## src/rtl/byte_packer_pkg.sv

```systemverilog
// Shared types and helpers for the byte packer: FSM state encoding,
// byte width and the partial-word keep mask.
package byte_packer_pkg;

    localparam int BYTE_W = 8;

    typedef enum logic [1:0] {
        FILL  = 2'd0,
        FULL  = 2'd1,
        FLUSH = 2'd2
    } state_t;

    // Mask with the low cnt bits set; cnt == 8 wraps to all ones.
    function automatic logic [7:0] keep_for_count(input logic [3:0] cnt);
        return (8'd1 << cnt) - 8'd1;
    endfunction

endpackage

```

## src/rtl/pack_out_slot.sv

```systemverilog
// Single-entry output register with valid flag; a load may coincide with
// a drain so the slot can turn over one word per cycle.
module pack_out_slot #(
    parameter int DATA_W = 32,
    parameter int KEEP_W = 4
) (
    input  logic              clk,
    input  logic              rst,
    input  logic              load,
    input  logic [DATA_W-1:0] load_data,
    input  logic [KEEP_W-1:0] load_keep,
    input  logic              out_ready,
    output logic              slot_free,
    output logic              out_valid,
    output logic [DATA_W-1:0] out_data,
    output logic [KEEP_W-1:0] out_keep
);

    logic              valid_q, valid_d;
    logic [DATA_W-1:0] data_q, data_d;
    logic [KEEP_W-1:0] keep_q, keep_d;

    assign slot_free = !valid_q || out_ready;

    always_comb begin
        valid_d = valid_q;
        data_d  = data_q;
        keep_d  = keep_q;
        if (load) begin
            valid_d = 1'b1;
            data_d  = load_data;
            keep_d  = load_keep;
        end else if (out_ready) begin
            valid_d = 1'b0;
        end
    end

    always_ff @(posedge clk) begin
        if (rst) begin
            valid_q <= 1'b0;
            data_q  <= '0;
            keep_q  <= '0;
        end else begin
            valid_q <= valid_d;
            data_q  <= data_d;
            keep_q  <= keep_d;
        end
    end

    assign out_valid = valid_q;
    assign out_data  = data_q;
    assign out_keep  = keep_q;

endmodule

```

## src/rtl/byte_packer.sv

```systemverilog
// Packs BYTES consecutive input bytes little-endian into one output word;
// a flush pulse emits the partial word with a byte-keep mask.
module byte_packer
    import byte_packer_pkg::*;
#(
    parameter int BYTES = 4
) (
    input  logic                    clk,
    input  logic                    rst,
    input  logic                    in_valid,
    output logic                    in_ready,
    input  logic [BYTE_W-1:0]       in_data,
    input  logic                    flush,
    output logic                    out_valid,
    input  logic                    out_ready,
    output logic [BYTE_W*BYTES-1:0] out_data,
    output logic [BYTES-1:0]        out_keep
);

    localparam int WORD_W = BYTE_W * BYTES;

    state_t            state_q, state_d;
    logic [3:0]        count_q, count_d;
    logic [WORD_W-1:0] acc_q, acc_d;

    logic              in_fire;
    logic              slot_free;
    logic              load;
    logic [WORD_W-1:0] load_data;
    logic [BYTES-1:0]  load_keep;
    logic [WORD_W-1:0] acc_new;
    logic [3:0]        cnt_new;

    // in_ready looks only at registered state, never at out_ready.
    assign in_ready = !rst && (state_q == FILL);
    assign in_fire  = in_valid && in_ready;

    always_comb begin
        state_d   = state_q;
        count_d   = count_q;
        acc_d     = acc_q;
        load      = 1'b0;
        load_data = acc_q;
        load_keep = '0;
        acc_new   = acc_q;
        cnt_new   = count_q;
        unique case (state_q)
            FILL: begin
                if (in_fire) begin
                    acc_new = acc_q | (WORD_W'(in_data) << {count_q, 3'b000});
                    cnt_new = count_q + 4'd1;
                end
                if (in_fire && count_q == 4'(BYTES - 1)) begin
                    // A completed word absorbs any flush in the same cycle.
                    if (slot_free) begin
                        load      = 1'b1;
                        load_data = acc_new;
                        load_keep = '1;
                        acc_d     = '0;
                        count_d   = 4'd0;
                    end else begin
                        acc_d   = acc_new;
                        count_d = 4'(BYTES);
                        state_d = FULL;
                    end
                end else begin
                    acc_d   = acc_new;
                    count_d = cnt_new;
                    if (flush && cnt_new != 4'd0) begin
                        state_d = FLUSH;
                    end
                end
            end
            FULL: begin
                if (slot_free) begin
                    load      = 1'b1;
                    load_data = acc_q;
                    load_keep = '1;
                    acc_d     = '0;
                    count_d   = 4'd0;
                    state_d   = FILL;
                end
            end
            FLUSH: begin
                if (slot_free) begin
                    load      = 1'b1;
                    load_data = acc_q;
                    load_keep = BYTES'(keep_for_count(count_q));
                    acc_d     = '0;
                    count_d   = 4'd0;
                    state_d   = FILL;
                end
            end
            default: begin
                state_d = FILL;
                acc_d   = '0;
                count_d = 4'd0;
            end
        endcase
    end

    always_ff @(posedge clk) begin
        if (rst) begin
            state_q <= FILL;
            count_q <= 4'd0;
            acc_q   <= '0;
        end else begin
            state_q <= state_d;
            count_q <= count_d;
            acc_q   <= acc_d;
        end
    end

    pack_out_slot #(
        .DATA_W (WORD_W),
        .KEEP_W (BYTES)
    ) u_slot (
        .clk       (clk),
        .rst       (rst),
        .load      (load),
        .load_data (load_data),
        .load_keep (load_keep),
        .out_ready (out_ready),
        .slot_free (slot_free),
        .out_valid (out_valid),
        .out_data  (out_data),
        .out_keep  (out_keep)
    );

endmodule

```

## config.mk

```make
export PLATFORM = ihp-sg13g2
export DESIGN_NAME = byte_packer
export DESIGN_NICKNAME = d
export VERILOG_FILES = /design/src/rtl/byte_packer_pkg.sv /design/src/rtl/pack_out_slot.sv /design/src/rtl/byte_packer.sv
export SDC_FILE = /design/constraint.sdc
export NUM_CORES = 1
export LEC_CHECK = 0
export BUFFER_PORTS_ARGS = -buffer_cell sg13g2_buf_4
export CORE_MARGIN = 18
export CORE_UTILIZATION = 30
export CTS_CLUSTER_SIZE = 7
export DETAILED_ROUTE_END_ITERATION = 10
export GPL_ROUTABILITY_DRIVEN = 0
export MAX_ROUTING_LAYER = Metal4
export SKIP_LAST_GASP = 1
export SYNTH_ARGS = -nofsm -noshare
export SYNTH_HDL_FRONTEND = slang
export SYNTH_SLANG_ARGS = --single-unit
```

## constraint.sdc

```tcl
create_clock -name clk -period 1.05 [get_ports clk]
set_input_delay 0.105 -clock clk [delete_from_list [all_inputs] [get_ports clk]]
set_output_delay 0.105 -clock clk [all_outputs]
set_load 0.05 [all_outputs]
```

==> impl_results.md <==
- Cells after Synth: 358
- H-tree Lvls: 4
- RSZ-0062 raised after global routing: true
- First-pass iteration count of the detailed router: 4
- Cell Count Post-Placement: 528
- Most frequent cells in the layout: tiehi (75), dfrbpq_1 (71), a21oi_1 (57), buf_1 (50), buf_4 (50)
- Total core area: 0.02075 mm2
- Root Driver: buf_8
- Slowest cell on the critical path: dfrbpq_2
- CTS Buffer Depth: 2
- Register area share after synthesis: 58.36%
- Vias in the first global route: 3208
- Peak supply drop: 11940 uV
- HPWL Detailed: 10.10 mm
- Final Critical Period: 1144 ps
- I/O Buffers: 50
- WL final: 13.25 mm
- Crit-path max FO: 7
- Worst setup EP type: flop
- CP max stage delay: 200 ps
- Routed vias: 3062
- Detailed Route Iter0 Violations: 205
- Largest net degree at the start of global routing: 17
- N_taps: 0
- CTS sink cnt: 75
- #FFs+latches synth: 75
- Tcrit/Tclk final: 109.0%
- Clk_skew: 4.516 ps
- Syn Area/Cell: 17.59 um2
- Row cnt: 38
- Starting Density: 30.34%
- Total Die Area: 0.03271 mm2
- First-pass GRT wire length: 21.05 mm
- CTS tree: done
- Worst hold start: in_data[6]
- Total gr overflow: 0
- Metal4 wire len: 335 um
- Hold slack: 30.23 ps
- Post-Layout Cell Count: 576
- Initial antenna violation count: 0
- Cell area after synthesis: 0.006296 mm2
- Fin Setup TNS: -3002 ps
- Failing checks: max-fanout violations, negative setup slack
- Die X: 180.9 um
- Metal3 wire len: 5.457 mm
- Most common cell after layout, fill and taps aside: tiehi
- Final Util: 46.37%
- Fill cells: 1215
- Final setup viols: 68
- Tot GR Track Use: 7.937%
- Critical Path RT: 1200 ps
- Post-synth cell types: 27
- WL Metal2: 7.456 mm
- Antenna Nets Post-Route: 0
- Per-cell routed wire length: 23.00 um
- PwrDens: 826.7 mW/mm2
- Worst-Margin Slew: 222.8 ps
- F_max: 0.8740 GHz
- Clock transition at path regs: 30 ps
- # IOs: 51
- Antenna cells: 0
- Maxcap violations: 0
- Worst setup SP type: flop
- Routed vias/inst: 5.316
- Critical Path AT: 1290 ps
- Fin nets: 576
- Min-delay worst type: primary input to flop
- Share of cells above drive strength 1: 33.85%
- Setup CP Type: flop to flop
- Die H: 180.9 um
- Setup crit start: state_q[1]
- Crit path cell chain: buf_1, buf_8, nor3_2, buf_2, and3_2, o21ai_1, a221oi_1
- Max-slew violation count: 0
- Pleak: 772.7 nW
- Worst setup margin: -94.19 ps
- Status: finished, violations left
- Area occupied by multi-input gates: 0.002535 mm2
- Worst-Skew Late Latency: 290 ps
- Register Area: 0.003681 mm2
- Area growth, synth to finish: 52.85%
- Max Used Layer: Metal4
- FF-to-FF Start: state_q[1]
- Max-fanout violation count: 1
- Yosys warning total: 1
- DRC viols: 0
- CTS buffer count: 17
- Max_slew headroom: 91.12%
- Hold Fails Final Rpt: 0
area by class of cell:
cell class | instances | share of cell area, %
clock inverter | 5 | 0.2828
tie | 75 | 5.656
multi-input combinational | 252 | 26.34
inverter | 5 | 0.2828
timing repair buffer | 137 | 20.64
sequential | 75 | 38.25
clock buffer | 27 | 8.541
flip-flops by register name, summed over array words and instances (netlist names):
| signal | cells |
|---|---|
| u_slot.out_valid | 1 |
| acc_q | 32 |
| count_q | 4 |
| u_slot.out_data | 32 |
| state_q | 2 |
| u_slot.out_keep | 4 |
path summary, 6_finish.rpt:
check	to	slack (ps)	cells past startpoint
setup / recovery	count_q[2]	-90	7
hold / removal	acc_q[14]	30	3
setup reg to reg	count_q[2]	-90	7
hold reg to reg	u_slot.out_data[10]	300	2
Yosys cell counts:
cell type | count | area share, %
nand2_1 | 53 | 6.1
and2_2 | 1 | 0.17
nor2_1 | 51 | 5.9
nor2b_1 | 5 | 0.72
nor2b_2 | 3 | 0.61
o21ai_1 | 24 | 3.5
a221oi_1 | 11 | 2.5
buf_2 | 6 | 0.86
a21oi_2 | 1 | 0.23
and3_1 | 1 | 0.20
dfrbpq_1 | 75 | 58
or2_1 | 6 | 0.86
buf_8 | 8 | 3.0
inv_1 | 5 | 0.43
buf_4 | 2 | 0.46
a22oi_1 | 3 | 0.52
nand2b_1 | 2 | 0.29
nand3_1 | 4 | 0.58
nor3_1 | 2 | 0.29
buf_1 | 9 | 1.0
a21oi_1 | 70 | 10
tiehi | 1 | 0.12
and2_1 | 1 | 0.14
nor4_2 | 2 | 0.69
nand3b_1 | 8 | 1.6
and4_1 | 1 | 0.23
nand4_1 | 3 | 0.52
logic make-up after synthesis:
group | count (synthesis) | share of synthesized area (%)
DFF | 75 | 58.36
and+or+nand+nor | 143 | 18.91
other | 1 | 0.1153
buffers and inverters | 30 | 5.793
AOI/OAI and AO/OA | 109 | 16.83
critical path, delay by kind of cell, from the launching register on:
kind / cells / cell delay [ps]
buf+inv: 3 / 310
compound gates: 2 / 220
simple gates: 2 / 290
flops: 1 / 200
where the power goes:
group,switching (mW),total [mW],internal [mW]
logic,0.316,0.598,0.282
registers,0.0281,3.98,3.95
clock network,0.978,3.38,2.40
total,1.32,7.96,6.63
metal layers:
layer / global-route usage, % / vias up
Metal5: - / -
Metal4: 0 / 0
Metal3: 8.267 / 59
Metal2: 15.44 / 1351
Metal1: - / 1652
metrics by stage:
step	total power [mW]	cell area (um2)	setup slack, ps
2_1_floorplan	4.352	7165	-128.7
3_3_place_gp	4.526	8281	-72.80
3_5_place_dp	4.532	8281	-89.81
4_1_cts	7.986	9404	-79.03
5_1_grt	8.199	9624	-165.0
6_report	7.956	9624	-94.19
repair_timing:
action                                 CTS  global route
hold buffers                             1             0
gates resized for setup                 32            27
setup buffers                           10             6
pin swaps                               25             8
endpoints found under the hold margin    1             0
setup endpoints to repair               70            74
(Power assumes the default switching activity.)
